**src/rtl/pc_gen_if.sv**
```systemverilog
`default_nettype none
//==============================================================================
// Module      : pc_gen_if
// Description : Execute-stage resolution bus between the execute stage and the
//               program-counter unit. The execute stage (master) presents the
//               instruction being resolved together with its ALU compare flags
//               and the prediction it was fetched under. The PC unit (slave)
//               answers combinationally with a redirect request and target.
// Signals     : ex_valid, ex_inst, ex_pc, ex_imm, ex_alu_out,
//               ex_zero, ex_slt, ex_sltu, ex_pred_taken   (master -> slave)
//               redirect, redirect_target                 (slave -> master)
// Revision    : 1.0 - initial release
//==============================================================================
interface pc_gen_if #(
    parameter int XLEN = 32
);
    logic            ex_valid;
    logic [31:0]     ex_inst;
    logic [XLEN-1:0] ex_pc;
    logic [XLEN-1:0] ex_imm;
    logic [XLEN-1:0] ex_alu_out;
    logic            ex_zero;
    logic            ex_slt;
    logic            ex_sltu;
    logic            ex_pred_taken;
    logic            redirect;
    logic [XLEN-1:0] redirect_target;

    modport master (
        output ex_valid, ex_inst, ex_pc, ex_imm, ex_alu_out,
               ex_zero, ex_slt, ex_sltu, ex_pred_taken,
        input  redirect, redirect_target
    );

    modport slave (
        input  ex_valid, ex_inst, ex_pc, ex_imm, ex_alu_out,
               ex_zero, ex_slt, ex_sltu, ex_pred_taken,
        output redirect, redirect_target
    );
endinterface
`default_nettype wire

```
**src/rtl/pc_gen.sv**
```systemverilog
`default_nettype none
//==============================================================================
// Module      : pc_gen
// Description : Sequential program-counter unit. Holds the fetch PC and steps
//               it by 4, resolves RV32 branch/jal/jalr arriving from execute
//               and redirects fetch, predicts taken/not-taken for the current
//               fetch PC with a 2-bit-counter branch history table, traps on
//               misaligned redirect targets and keeps saturating branch and
//               mispredict counters.
// Ports       : clk, rst_n        clock / asynchronous active-low reset
//               stall             hold the fetch PC (redirects still apply)
//               ex                execute resolution bus (slave side)
//               pc, pred_taken    fetch PC and its BHT prediction
//               trap              one-cycle pulse after a misaligned redirect
//               branch_cnt        resolved conditional branches (saturating)
//               mispred_cnt       mispredicted conditional branches (saturating)
// Revision    : 1.0 - initial release
//==============================================================================
module pc_gen #(
    parameter int              XLEN         = 32,
    parameter logic [XLEN-1:0] RESET_VECTOR = 32'h0000_0000,
    parameter logic [XLEN-1:0] TRAP_VECTOR  = 32'h0000_0100,
    parameter int              BHT_DEPTH    = 16,
    parameter int              CNT_W        = 16
) (
    input  logic             clk,
    input  logic             rst_n,
    input  logic             stall,
    pc_gen_if.slave          ex,
    output logic [XLEN-1:0]  pc,
    output logic             pred_taken,
    output logic             trap,
    output logic [CNT_W-1:0] branch_cnt,
    output logic [CNT_W-1:0] mispred_cnt
);

    localparam int         c_idx_w     = $clog2(BHT_DEPTH);
    localparam logic [6:0] c_op_branch = 7'b1100011;
    localparam logic [6:0] c_op_jal    = 7'b1101111;
    localparam logic [6:0] c_op_jalr   = 7'b1100111;

    // State
    logic [XLEN-1:0]  r_pc;
    logic             r_trap;
    logic [CNT_W-1:0] r_branch_cnt;
    logic [CNT_W-1:0] r_mispred_cnt;
    logic [1:0]       r_bht [BHT_DEPTH];

    // Resolution
    logic [6:0]       w_opcode;
    logic [2:0]       w_funct3;
    logic [XLEN-1:0]  w_br_target;
    logic [XLEN-1:0]  w_seq_pc;
    logic [XLEN-1:0]  w_jalr_target;
    logic             w_is_branch;
    logic             w_br_taken;
    logic             w_need_redirect;
    logic [XLEN-1:0]  w_raw_target;
    logic             w_misaligned;
    logic             w_count;
    logic             w_mispred;
    logic [c_idx_w-1:0] w_fetch_idx;
    logic [c_idx_w-1:0] w_ex_idx;
    logic             w_unused;

    assign w_opcode      = ex.ex_inst[6:0];
    assign w_funct3      = ex.ex_inst[14:12];
    assign w_br_target   = ex.ex_pc + ex.ex_imm;
    assign w_seq_pc      = ex.ex_pc + XLEN'(4);
    assign w_jalr_target = {ex.ex_alu_out[XLEN-1:1], 1'b0};

    // Instruction bits outside opcode/funct3 and alu_out[0] are don't-care here.
    assign w_unused = &{1'b0, ex.ex_inst[31:15], ex.ex_inst[11:7], ex.ex_alu_out[0]};

    always_comb begin
        w_is_branch     = 1'b0;
        w_br_taken      = 1'b0;
        w_need_redirect = 1'b0;
        w_raw_target    = w_seq_pc;
        if (ex.ex_valid) begin
            case (w_opcode)
                c_op_branch: begin
                    w_is_branch = 1'b1;
                    case (w_funct3)
                        3'b000:  w_br_taken = ex.ex_zero;
                        3'b001:  w_br_taken = ~ex.ex_zero;
                        3'b100:  w_br_taken = ex.ex_slt;
                        3'b101:  w_br_taken = ~ex.ex_slt;
                        3'b110:  w_br_taken = ex.ex_sltu;
                        3'b111:  w_br_taken = ~ex.ex_sltu;
                        // 010/011 are not branches: ignored entirely
                        default: w_is_branch = 1'b0;
                    endcase
                    // Only a wrong prediction needs fetch corrected; the
                    // correct path is the target if taken, fall-through if not.
                    if (w_is_branch && (w_br_taken != ex.ex_pred_taken)) begin
                        w_need_redirect = 1'b1;
                        w_raw_target    = w_br_taken ? w_br_target : w_seq_pc;
                    end
                end
                c_op_jal: begin
                    w_need_redirect = 1'b1;
                    w_raw_target    = w_br_target;
                end
                c_op_jalr: begin
                    w_need_redirect = 1'b1;
                    w_raw_target    = w_jalr_target;
                end
                default: ;
            endcase
        end
    end

    assign w_misaligned = w_need_redirect & (|w_raw_target[1:0]);
    // A trapping branch leaves the predictor and statistics untouched.
    assign w_count      = w_is_branch & ~w_misaligned;
    assign w_mispred    = w_count & w_need_redirect;

    assign ex.redirect        = w_need_redirect;
    assign ex.redirect_target = w_misaligned ? TRAP_VECTOR : w_raw_target;

    assign w_fetch_idx = r_pc[c_idx_w+1:2];
    assign w_ex_idx    = ex.ex_pc[c_idx_w+1:2];

    // PC, trap pulse and counters
    always_ff @(posedge clk or negedge rst_n) begin
        if (!rst_n) begin
            r_pc          <= RESET_VECTOR;
            r_trap        <= 1'b0;
            r_branch_cnt  <= '0;
            r_mispred_cnt <= '0;
        end else begin
            r_trap <= w_misaligned;
            if (w_need_redirect) begin
                r_pc <= ex.redirect_target;
            end else if (!stall) begin
                r_pc <= r_pc + XLEN'(4);
            end
            if (w_count && (r_branch_cnt != '1)) begin
                r_branch_cnt <= r_branch_cnt + CNT_W'(1);
            end
            if (w_mispred && (r_mispred_cnt != '1)) begin
                r_mispred_cnt <= r_mispred_cnt + CNT_W'(1);
            end
        end
    end

    // Branch history table: 2-bit saturating counters, MSB is the prediction.
    // Written at the edge, so a same-cycle read at the same index sees the
    // old value.
    always_ff @(posedge clk or negedge rst_n) begin
        if (!rst_n) begin
            for (int i = 0; i < BHT_DEPTH; i++) begin
                r_bht[i] <= 2'b01;
            end
        end else if (w_count) begin
            if (w_br_taken) begin
                if (r_bht[w_ex_idx] != 2'b11) begin
                    r_bht[w_ex_idx] <= r_bht[w_ex_idx] + 2'd1;
                end
            end else begin
                if (r_bht[w_ex_idx] != 2'b00) begin
                    r_bht[w_ex_idx] <= r_bht[w_ex_idx] - 2'd1;
                end
            end
        end
    end

    assign pc          = r_pc;
    assign pred_taken  = r_bht[w_fetch_idx][1];
    assign trap        = r_trap;
    assign branch_cnt  = r_branch_cnt;
    assign mispred_cnt = r_mispred_cnt;

endmodule
`default_nettype wire

```
**src/flat_wrapper.sv**
```systemverilog
// flat-port wrapper written by rule: the top's interface ports become plain ports
module pc_gen_flat 
#(
    parameter int              XLEN         = 32,
    parameter logic [XLEN-1:0] RESET_VECTOR = 32'h0000_0000,
    parameter logic [XLEN-1:0] TRAP_VECTOR  = 32'h0000_0100,
    parameter int              BHT_DEPTH    = 16,
    parameter int              CNT_W        = 16
)
  (clk, rst_n, stall, pc, pred_taken, trap, branch_cnt, mispred_cnt, ex_ex_valid, ex_ex_inst, ex_ex_pc, ex_ex_imm, ex_ex_alu_out, ex_ex_zero, ex_ex_slt, ex_ex_sltu, ex_ex_pred_taken, ex_redirect, ex_redirect_target);
  pc_gen_if #(.XLEN(XLEN)) ex_i ();
  input  logic clk;
  input  logic rst_n;
  input  logic stall;
  output logic [XLEN-1:0] pc;
  output logic pred_taken;
  output logic trap;
  output logic [CNT_W-1:0] branch_cnt;
  output logic [CNT_W-1:0] mispred_cnt;
  input wire logic [$bits(ex_i.ex_valid)-1:0] ex_ex_valid;
  input wire logic [$bits(ex_i.ex_inst)-1:0] ex_ex_inst;
  input wire logic [$bits(ex_i.ex_pc)-1:0] ex_ex_pc;
  input wire logic [$bits(ex_i.ex_imm)-1:0] ex_ex_imm;
  input wire logic [$bits(ex_i.ex_alu_out)-1:0] ex_ex_alu_out;
  input wire logic [$bits(ex_i.ex_zero)-1:0] ex_ex_zero;
  input wire logic [$bits(ex_i.ex_slt)-1:0] ex_ex_slt;
  input wire logic [$bits(ex_i.ex_sltu)-1:0] ex_ex_sltu;
  input wire logic [$bits(ex_i.ex_pred_taken)-1:0] ex_ex_pred_taken;
  output wire logic [$bits(ex_i.redirect)-1:0] ex_redirect;
  output wire logic [$bits(ex_i.redirect_target)-1:0] ex_redirect_target;
  assign ex_i.ex_valid = ex_ex_valid;
  assign ex_i.ex_inst = ex_ex_inst;
  assign ex_i.ex_pc = ex_ex_pc;
  assign ex_i.ex_imm = ex_ex_imm;
  assign ex_i.ex_alu_out = ex_ex_alu_out;
  assign ex_i.ex_zero = ex_ex_zero;
  assign ex_i.ex_slt = ex_ex_slt;
  assign ex_i.ex_sltu = ex_ex_sltu;
  assign ex_i.ex_pred_taken = ex_ex_pred_taken;
  assign ex_redirect = ex_i.redirect;
  assign ex_redirect_target = ex_i.redirect_target;
  pc_gen #(.XLEN(XLEN), .RESET_VECTOR(RESET_VECTOR), .TRAP_VECTOR(TRAP_VECTOR), .BHT_DEPTH(BHT_DEPTH), .CNT_W(CNT_W)) u_core (.clk(clk), .rst_n(rst_n), .stall(stall), .ex(ex_i), .pc(pc), .pred_taken(pred_taken), .trap(trap), .branch_cnt(branch_cnt), .mispred_cnt(mispred_cnt));
endmodule
```
**config.mk**
```make
export PLATFORM = asap7
export DESIGN_NAME = pc_gen_flat
export DESIGN_NICKNAME = d
export VERILOG_FILES = /design/src/rtl/pc_gen_if.sv /design/src/rtl/pc_gen.sv /design/src/flat_wrapper.sv
export SDC_FILE = /design/constraint.sdc
export NUM_CORES = 1
export LEC_CHECK = 0
export ABC_AREA = 1
export BUFFER_PORTS_ARGS = -buffer_cell BUFx2_ASAP7_75t_R
export CAP_MARGIN = 20
export CORE_ASPECT_RATIO = 1.5
export CORE_UTILIZATION = 30
export CORNER = TC
export CTS_BUF_LIST = BUFx8_ASAP7_75t_R
export DETAILED_ROUTE_END_ITERATION = 16
export GPL_TIMING_DRIVEN = 0
export PLACE_DENSITY = 0.51
export SYNTH_ARGS = -nofsm -noshare
export SYNTH_HDL_FRONTEND = slang
export SYNTH_SLANG_ARGS = --single-unit
```
**constraint.sdc**
```tcl
# times in ps, capacitances in fF
create_clock -name clk -period 640 [get_ports clk]
set_input_delay 64 -clock clk [delete_from_list [all_inputs] [get_ports clk]]
set_output_delay 64 -clock clk [all_outputs]
set_load 5 [all_outputs]
```
# Word-level counts from Yosys, hierarchy flattened

Index checks and enable logic that the tools add are counted.

$add $sub $neg: 7
$mul: 0
Divide/modulo/power cells: 0
Magnitude comparators: 3
Equality and inequality tests: 14
Shifts and indexed selects: 0
Muxes and demuxes: 33
Bitwise operators: 9
Reductions and logical operators: 11

Operator list:

| cell                  | number |
|---|---|
| $mux 32               | 9 |
| $pmux 32 s3           | 1 |
| $add 32x3->32 const B | 2 |
| $bwmux 32             | 2 |
| $add 16x1->16 const B | 2 |
| $add 32x32->32        | 1 |
| $ne 16x16->1 const B  | 2 |
| $eq 7x7->1 const B    | 3 |
| $bmux 2 s4            | 2 |
| $eq 3x3->1 const B    | 4 |
| $mux 1                | 11 |
| $ge 5x5->1 const B    | 2 |
| $mux 2                | 5 |
| $not 4->5             | 2 |
| $demux 2 s4           | 1 |
| $pmux 1 s6            | 1 |
| $reduce_or 6->1       | 1 |
| $lt 5x1->1 const B    | 1 |
| $logic_and 1x1->1     | 4 |
| $ne 2x2->1 const B    | 2 |
| $not 1->1             | 4 |
| $reduce_bool 2->1     | 2 |
| $reduce_or 2->1       | 2 |
| $and 1x1->1           | 3 |
| other kinds (8)       | 8 |

Register bits: 97
Bits in latches: 0
Memory bits (writable): 0
Memory bits (read-only): 0
Bits of input ports: 136
Word-level logic and storage cells: 97
Memories kept: 0

# Depth between registers and ports, before layout

Gate-level depths: netlist of run 1.

Depth in word-level cells: 15
Gate-level depth with buffers: 16
Gate-level depth less buffers: 15

# Worst setup path after synthesis of run 1

No wires, ideal clock.

Kind: input to output
From: input ex_ex_inst[4]
To: output ex_redirect_target[8]
Arrival time: 386.6 ps
Required time: 576.0 ps
Path slack: 189.4 ps
Stages on the path: 15
Cells stage by stage: INVx2 NAND3x2 INVx1 AND3x4 INVx1 NOR2x2 INVx2 AOI21x1 AOI21x1 AOI21x1 BUFx6f INVx2 BUFx3 AND3x1 INVx1

Longest elaborated chain between the ends: 6
Elaborated cells on any way between the ends: 11

RTL lines:

| item                                           | line                        | source |
|---|---|---|
| from (decl)                                    | flat_wrapper.sv:21          | `input wire logic [$bits(ex_i.ex_inst)-1:0] ex_ex_inst;` |
| $eq 7x7->1                                     | pc_gen.sv:81                | `case (w_opcode)` |
| $pmux 32 s3 or $reduce_or 2->1 (tied branches) | -                           |  |
| $mux 32 or $pmux 1 s2 (tied branches)          | pc_gen.sv:80, pc_gen.sv:81  |  |
| $reduce_or 2->1 or $mux 1 (tied branches)      | pc_gen.sv:114, pc_gen.sv:80 |  |
| $and 1x1->1 (*)                                | pc_gen.sv:114               | `assign w_misaligned = w_need_redirect & (\|w_raw_target[1:0]);` |
| named net u_core.w_misaligned                  | pc_gen.sv:59                | `logic w_misaligned;` |
| $mux 32 (*)                                    | pc_gen.sv:120               | `assign ex.redirect_target = w_misaligned ? TRAP_VECTOR : w_raw_target;` |
| to (decl)                                      | flat_wrapper.sv:30          | `output wire logic [$bits(ex_i.redirect_target)-1:0] ex_redirect_target;` |

Mark *: on every way through the listed nets, which the timed path passes. The rest lies on a longest branch.

# Worst setup path after layout of run 1

From: input ex_ex_inst[13]
To: output ex_redirect_target[8]

Longest elaborated chain between the ends: 12
Elaborated cells on any way between the ends: 25

RTL lines:

| item                                          | line                       | source |
|---|---|---|
| $eq 3x3->1 (tied with other cells)            | pc_gen.sv:84               | `case (w_funct3)` |
| $pmux 1 s6 or $reduce_or 6->1 (tied branches) | -                          |  |
| $mux 1 (on tied branches)                     | pc_gen.sv:81, pc_gen.sv:84 |  |
| $mux 1 (on tied branches)                     | pc_gen.sv:80, pc_gen.sv:81 |  |
| $ne 1x1->1 or $mux 1 (tied branches)          | pc_gen.sv:96, pc_gen.sv:80 |  |
| $logic_and 1x1->1                             | pc_gen.sv:96               | `if (w_is_branch && (w_br_taken != ex.ex_pred_taken)) begin` |
| $mux 32                                       | pc_gen.sv:96               |  |
| $pmux 32 s3                                   | pc_gen.sv:81               |  |
| $mux 32                                       | pc_gen.sv:80               | `if (ex.ex_valid) begin` |
| $reduce_or 2->1                               | pc_gen.sv:114              |  |
| $and 1x1->1 (*)                               | pc_gen.sv:114              |  |
| named net u_core.w_misaligned                 | pc_gen.sv:59               |  |
| $mux 32 (*)                                   | pc_gen.sv:120              |  |

Mark *: on every way through the listed nets, which the timed path passes. The rest lies on a longest branch. The select of a mux whose other input is x is not followed.

==> results of run 1 <==
[how the worst max path moves through the flow]
stage                                 end  cells past startpoint  slack [ps]            from
floorplan           ex_redirect_target[8]                     15         189   ex_ex_inst[4]
global placement    ex_redirect_target[8]                     17          71  ex_ex_inst[13]
detailed placement  ex_redirect_target[8]                     17          69  ex_ex_inst[13]
CTS                 ex_redirect_target[8]                     17          67  ex_ex_inst[13]
global route        ex_redirect_target[8]                     17          49  ex_ex_inst[13]
finish              ex_redirect_target[8]                     17          69  ex_ex_inst[13]
[area by class of cell]
cell class | count | area share (%)
plain buffers | 43 | 2.243
clock buffers | 9 | 0.8046
clock inverters | 6 | 0.2384
inverters | 263 | 5.975
multi-input cells | 1048 | 58.96
flip-flops and latches | 95 | 18.40
well taps | 212 | 3.159
tie cells | 97 | 2.168
repair buffers | 206 | 8.054
[report_power, final]
part           total (mW)  switching (mW)  internal (mW)
Sequential          0.151          0.0120          0.139
Clock               0.119          0.0670         0.0520
Combinational       0.317           0.192          0.126
[kinds of logic (layout without fill, tap and decap cells)]
kind of cell | Yosys count | after routing | synth area share, %
other | 2 | 97 | 0.05221
and+or+nand+nor | 567 | 567 | 33.57
adders and majority gates | 3 | 3 | 0.2785
AOI/OAI and AO/OA | 377 | 377 | 25.32
DFF | 95 | 95 | 21.49
xor gates and xnor gates | 101 | 101 | 9.685
buffers and inverters | 306 | 527 | 9.598
[layout by cell type (no fill, tap or decap), drive strengths merged, types with 2 or more instances in the layout]
cell / instances
INV: 269
BUF: 258
NAND2: 190
OAI21: 135
AND2: 115
NOR2: 114
DFFASRHQN: 95
TIEHI: 95
AOI21: 92
XOR2: 87
AO21: 80
NAND3: 53
AND3: 39
OR3: 26
OA21: 23
AOI22: 17
AO22: 15
XNOR2: 14
NOR3: 11
AND4: 7
OA211: 6
OR2: 5
OR4: 5
AO221: 4
MAJ: 2
AOI211: 2
TIELO: 2
[registers in the layout, summed over array words and instances, names as in the netlist]
register / flops
u_core.r_bht: 32
u_core.pc: 30
u_core.branch_cnt: 16
u_core.mispred_cnt: 16
u_core.trap: 1
[metal layers]
layer | vias to the layer above | share of wire, % | GRT usage [%]
M7 | - | 0 | 0
M6 | 0 | 0 | 0
M5 | 0 | 3.9 | 2.757
M4 | 123 | 6.1 | 1.751
M3 | 582 | 55 | 20.78
M2 | 7369 | 35 | 17.57
M1 | 5154 | - | -
[worst max-delay path, cell delays in order]
cell,delay (ps)
BUFx2,23
INVx1,17
NOR2x1,14
OAI21x1,15
NAND3x1,15
AOI21x1,32
NOR2x2,38
INVx2,34
AOI21x1,16
AOI21x1,21
AOI21x1,21
BUFx6f,35
INVx2,22
BUFx3,37
AND3x1,46
INVx1,13
BUFx2,28
[per-stage QoR]
stage / util (%) / hold slack, ps
final: 35.57 / 10.31
after global routing: 35.57 / 7.549
after CTS: 35.57 / 7.716
after detailed placement: 35.20 / 56.52
after global placement: 35.04 / 55.88
after floorplan: - / 37.33
==> flow_metrics.py, run 1 <==
metrics = {
    "outcome": {
        "status": "complete, no violations",
    },
    "place": {
        "gp_congestion": 0.6010,
        "dp_slack_ps": 68.79,
        "dpl_cell_area_um2": 193.7,
        "dp.cells": 1964,
        "port_buffers": 204,
        "place_hpwl_um": 4230,
    },
    "cts": {
        "holdBufCountCts": 0,
        "clk_latency_ps": 59,
        "cts-buffers-inserted": 9,
        "cts_tree": "done",
        "cts_setup_buffers": 0,
        "cts.repair.resized": 0,
        "path_clk_slew_ps": 20,
        "cts_max_level": 3,
        "clk_path_buf_depth": 2,
        "cts_sinks": 95,
        "cts_root_buf": "BUFx8",
    },
    "grt": {
        "grt_pass1_wl_um": 7232,
        "grt_start_max_net_pins": 40,
        "grt_usage_pct": 8.929,
        "grt_pass1_vias": 12870,
        "grt_overflow": 0,
    },
    "power_and_ir_drop": {
        "leakage_nw": 152.6,
        "cellPowerDensity_mw_per_mm2": 3000,
        "ir_worst_vdd_v": 0.001229,
        "power.total_uw": 587.1,
    },
    "detailed_routing": {
        "drt-m2-wl_um": 1708,
        "m4_length_um": 299,
        "drc": 0,
        "dr.pass1.iters": 4,
        "ant_nets": 0,
        "wl_m3_um": 2676,
        "drtIter0Drc": 127,
        "via_per_inst": 6.684,
        "wirelength_um": 4876,
        "wl_per_cell_um": 2.464,
        "vias": 13230,
    },
    "setup_path": {
        "r2r_setup_slack_ps": 196,
        "reg2reg_from": "u_core.branch_cnt[1]",
        "cp_data_required_time_ps": 576,
        "critPathKind": "in -> out",
        "crit_arrival_ps": 507,
        "ff2ff_path_depth": 16,
        "crit_path_end_kind": "output port",
        "crit_fanout": 10,
        "reg2reg_to": "u_core.branch_cnt[13]",
        "startpoint_type": "input port",
    },
    "cells_and_area": {
        "syn2layout_area_growth_pct": 16.79,
        "final_cells": 1979,
        "multiInputGateArea_um2": 115.4,
        "final_area_um2": 195.7,
        "drive_above_1_share_pct": 30.96,
        "antennaDiodeCount": 0,
        "fillerInstances": 2899,
        "fin_nets": 1900,
        "seq_area_um2": 36.01,
    },
    "synth": {
        "synth.avg_cell_area_um2": 0.1155,
        "yosysTopAreaCell": "DFFASRHQNx1",
        "seq_area_frac_synth_pct": 21.49,
        "synthTopCellsByCount": "INVx1 (254), NAND2x1 (176), OAI21x1 (135), AND2x2 (115), NOR2x1 (111)",
        "ys.warnings.count": 1,
        "ys_types": 45,
        "synth.area.top_cells": "DFFASRHQNx1 (21%), OAI21x1 (9.4%), NAND2x1 (9.2%), XOR2x2 (8.1%), INVx1 (6.6%)",
        "netlist_area_um2": 167.6,
        "ys_ff_latch": 95,
        "synthArstFlopShare_pct": 100.0,
        "yosysMostFrequentCell": "INVx1",
        "synth_ff_type": "DFFASRHQNx1",
        "synth_top_area_share_pct": 21.49,
        "syn-instance-count": 1451,
    },
    "floorplanning": {
        "die_w_um": 21.30,
        "core_um2": 550.2,
        "rows": 106,
        "ios": 235,
        "dieArea_um2": 659.0,
        "start_util_pct": 30.45,
        "die_height_um": 30.94,
    },
    "sta": {
        "hold_viol_final": 0,
        "drv_slew": 0,
        "clock-skew-final_ps": 4.914,
        "period_needed_ps": 570.5,
        "rsz0062_at_grt": "false",
        "max_freq_mhz": 1753,
        "post-route-period-util_pct": 89.15,
        "slew_headroom_pct": 64.71,
        "max_slew.worst_pin.slew_ps": 112.9,
        "fin_ws_ps": 69.46,
        "setup_violations": 0,
        "fin_tns_setup_ps": 0,
    },
    "job": {
        "maxCapViolCount": 0,
    },
    "min_path": {
        "hold_path_class": "in -> async",
    },
}
(Power assumes the default switching activity.)
==> run 2, diff against run 1 <==
Settings changed: ABC_AREA 1 to 0, PLACE_DENSITY 0.51 to 0.52.
==> run 2 against run 1 <==
  * Critical path type unchanged
  * Critical path depth shrank 3
  * Area after synthesis decreased by 16%
  * Highest routed layer unchanged
  * Final cell count fell by 18%
  * Non-clock buffer count rose by 16
  * Global-route usage grew 0.41 points
  * Clock skew up 0.56 ps
  * Sequential share of layout area rose by 3.1 points
  * Routed wire length decreased by 10%
  * Hold slack better by 3.9 ps
  * First-iteration DRC count is 76% higher
  * Sequential power grew 30%
  * Final area is 15% lower
==> flow_metrics.py, run 2 <==
metrics = {
    "floorplanning": {
        "start_util_pct": 30.37,
        "core_um2": 461.0,
        "ios": 235,
        "die_w_um": 19.64,
        "die_height_um": 28.46,
        "dieArea_um2": 558.9,
        "rows": 97,
    },
    "setup_path": {
        "startpoint_type": "input port",
        "ff2ff_path_depth": 10,
        "path_cells": "BUFx2 -> AND2x2 -> FAx1 -> INVx1 -> AND2x2 -> AO21x1 -> AO32x1 -> AOI22x1 -> AO21x2 -> BUFx2 -> BUFx2 -> OA21x2 -> AO32x1 -> BUFx2",
        "reg2reg_from": "u_core.mispred_cnt[0]",
        "cp_data_required_time_ps": 576,
        "crit_top_cell": "BUFx2",
        "critPathKind": "in -> out",
        "cp.depth": 14,
        "r2r_setup_slack_ps": 170,
        "reg2reg_to": "u_core.mispred_cnt[2]",
        "crit_fanout": 10,
        "path_delay_family": "compound AO/OA/AOI/OAI gates",
        "crit_start": "ex_ex_pc[0]",
        "crit_arrival_ps": 501,
        "path_buf_inv": 5,
        "crit_end": "ex_redirect_target[31]",
        "cp_slowest_cell": "FAx1",
        "crit_path_end_kind": "output port",
        "cp_slowest_stage_delay_ps": 47,
    },
    "power_and_ir_drop": {
        "cellPowerDensity_mw_per_mm2": 3850,
        "power.total_uw": 643.4,
        "ir_worst_vdd_v": 0.001087,
        "leakage_nw": 133.2,
    },
    "synth": {
        "synth.avg_cell_area_um2": 0.1236,
        "ys_types": 40,
        "synthArstFlopShare_pct": 100.0,
        "ys.warnings.count": 1,
        "syn-instance-count": 1133,
        "synth.area.top_cells": "DFFASRHQNx1 (26%), XOR2x2 (7.4%), AND2x2 (5.5%), XNOR2x2 (5.4%), AO21x1 (4.7%)",
        "synth_ff_type": "DFFASRHQNx1",
        "yosysTopAreaCell": "DFFASRHQNx1",
        "ys_ff_latch": 95,
        "yosysMostFrequentCell": "INVx1",
        "netlist_area_um2": 140.0,
        "synth_top_area_share_pct": 25.72,
        "seq_area_frac_synth_pct": 25.72,
        "synthTopCellsByCount": "INVx1 (109), DFFASRHQNx1 (95), AND2x2 (88), AO21x1 (75), AND3x1 (74)",
    },
    "cells_and_area": {
        "final_cell_mix": "BUFx2 (256), INVx1 (110), DFFASRHQNx1 (95), TIEHIx1 (95), AND2x2 (88)",
        "syn2layout_area_growth_pct": 19.35,
        "drive_above_1_share_pct": 45.06,
        "layout_commonest_cell": "BUFx2",
        "regMostFlops": "u_core.r_bht",
        "antennaDiodeCount": 0,
        "final_cells": 1632,
        "largest_reg_flops": 32,
        "fin_nets": 1570,
    },
    "min_path": {
        "hold_path_class": "in -> async",
    },
    "cts": {
        "cts_tree": "done",
        "cts.repair.resized": 0,
        "cts_max_level": 3,
        "path_clk_slew_ps": 22,
        "cts_sinks": 95,
        "cts_setup_buffers": 0,
        "holdBufCountCts": 0,
        "clk_latency_ps": 60,
        "cts-buffers-inserted": 9,
        "cts_root_buf": "BUFx8",
        "clk_path_buf_depth": 2,
    },
    "place": {
        "gp_congestion": 0.5790,
        "port_buffers": 192,
        "place_hpwl_um": 3649,
        "dp.cells": 1616,
    },
    "sta": {
        "slew_headroom_pct": 65.44,
        "clock-skew-final_ps": 5.472,
        "setup_violations": 0,
        "max_freq_mhz": 1770,
        "drv_slew": 0,
        "rsz0062_at_grt": "false",
        "post-route-period-util_pct": 88.27,
        "period_needed_ps": 564.9,
        "fin_tns_setup_ps": 0,
        "hold_viol_final": 0,
        "max_slew.worst_pin.slew_ps": 110.6,
    },
    "job": {
        "maxCapViolCount": 0,
    },
    "detailed_routing": {
        "via_per_inst": 7.268,
        "m4_length_um": 421,
        "drtIter0Drc": 224,
        "wl_m3_um": 2160,
        "vias": 11860,
        "dr.pass1.iters": 4,
        "wirelength_um": 4379,
        "ant_nets": 0,
        "wl_per_cell_um": 2.683,
        "drc": 0,
        "drt-m2-wl_um": 1644,
    },
    "outcome": {
        "status": "complete, no violations",
    },
    "grt": {
        "grt_start_max_net_pins": 42,
        "grt_usage_pct": 9.334,
        "grt_pass1_vias": 10870,
        "grt_pass1_wl_um": 6385,
        "grt_overflow": 0,
    },
}
-- run 2: worst reg2reg max path: stages, from the launching register on --
cell,delay (ps)
DFFASRHQNx1,78
OR4x1,60
OR3x1,48
OR4x1,45
OR2x2,31
OR4x1,39
INVx1,10
OR4x1,38
BUFx3,41
NOR3x1,27
XNOR2x2,33
-- run 2: logic make-up after synthesis --
group                    after synthesis  synth area share, %
other                                  2              0.06248
buffers and inverters                181                7.248
flip-flops                            95                25.72
XOR/XNOR                             117                13.45
adder cells (fa/ha/maj)               31                2.957
AND/OR/NAND/NOR                      409                26.79
AO/OA/AOI/OAI                        298                23.76
-- run 2: report_power, final --
part           switching, mW  internal [mW]  leakage (nW)
logic                  0.171          0.148           113
clock network         0.0691         0.0582          3.02
registers             0.0257          0.171          17.6
-- run 2: routing by layer --
metal	part of all wire, %	global-route usage, %	vias up
M1	-	-	4456
M2	38	20.71	6603
M3	49	19.50	690
M4	9.6	2.684	113
M5	3.5	2.400	0
M6	0	0	0
M7	0	0	-
-- run 2: area by class of cell --
| type | instances | area, um2 |
|---|---|---|
| buffer | 71 | 5.322 |
| clock buffer | 10 | 1.750 |
| clock inverter | 6 | 0.7582 |
| fill | 2406 | 293.9 |
| inverter | 110 | 4.826 |
| multi-input combinational | 855 | 93.76 |
| sequential | 95 | 36.01 |
| tap | 194 | 5.657 |
| tie | 97 | 4.243 |
| timing repair buffer | 194 | 14.77 |
-- run 2: per-stage QoR --
step                utilization [%]  area, um2  setup slack [ps]  hold slack [ps]
global placement              35.53      163.8             75.73            59.39
floorplan                         -      144.2             172.9            37.33
CTS                           36.24      167.1             72.93            13.90
finish                        36.24      167.1             75.09            14.19
detailed placement            35.70      164.6             73.84            59.97
global route                  36.24      167.1             59.34            12.21
-- run 2: how the worst min path moves through the flow --
stage	startpoint	endpoint	slack, ps
final	rst_n	u_core.r_bht[11]	14
after global routing	rst_n	u_core.r_bht[11]	12
after CTS	rst_n	u_core.r_bht[11]	14
after detailed placement	u_core.branch_cnt[15]	u_core.branch_cnt[15]	60
after global placement	u_core.branch_cnt[15]	u_core.branch_cnt[15]	59
after floorplan	rst_n	u_core.r_bht[0]	37
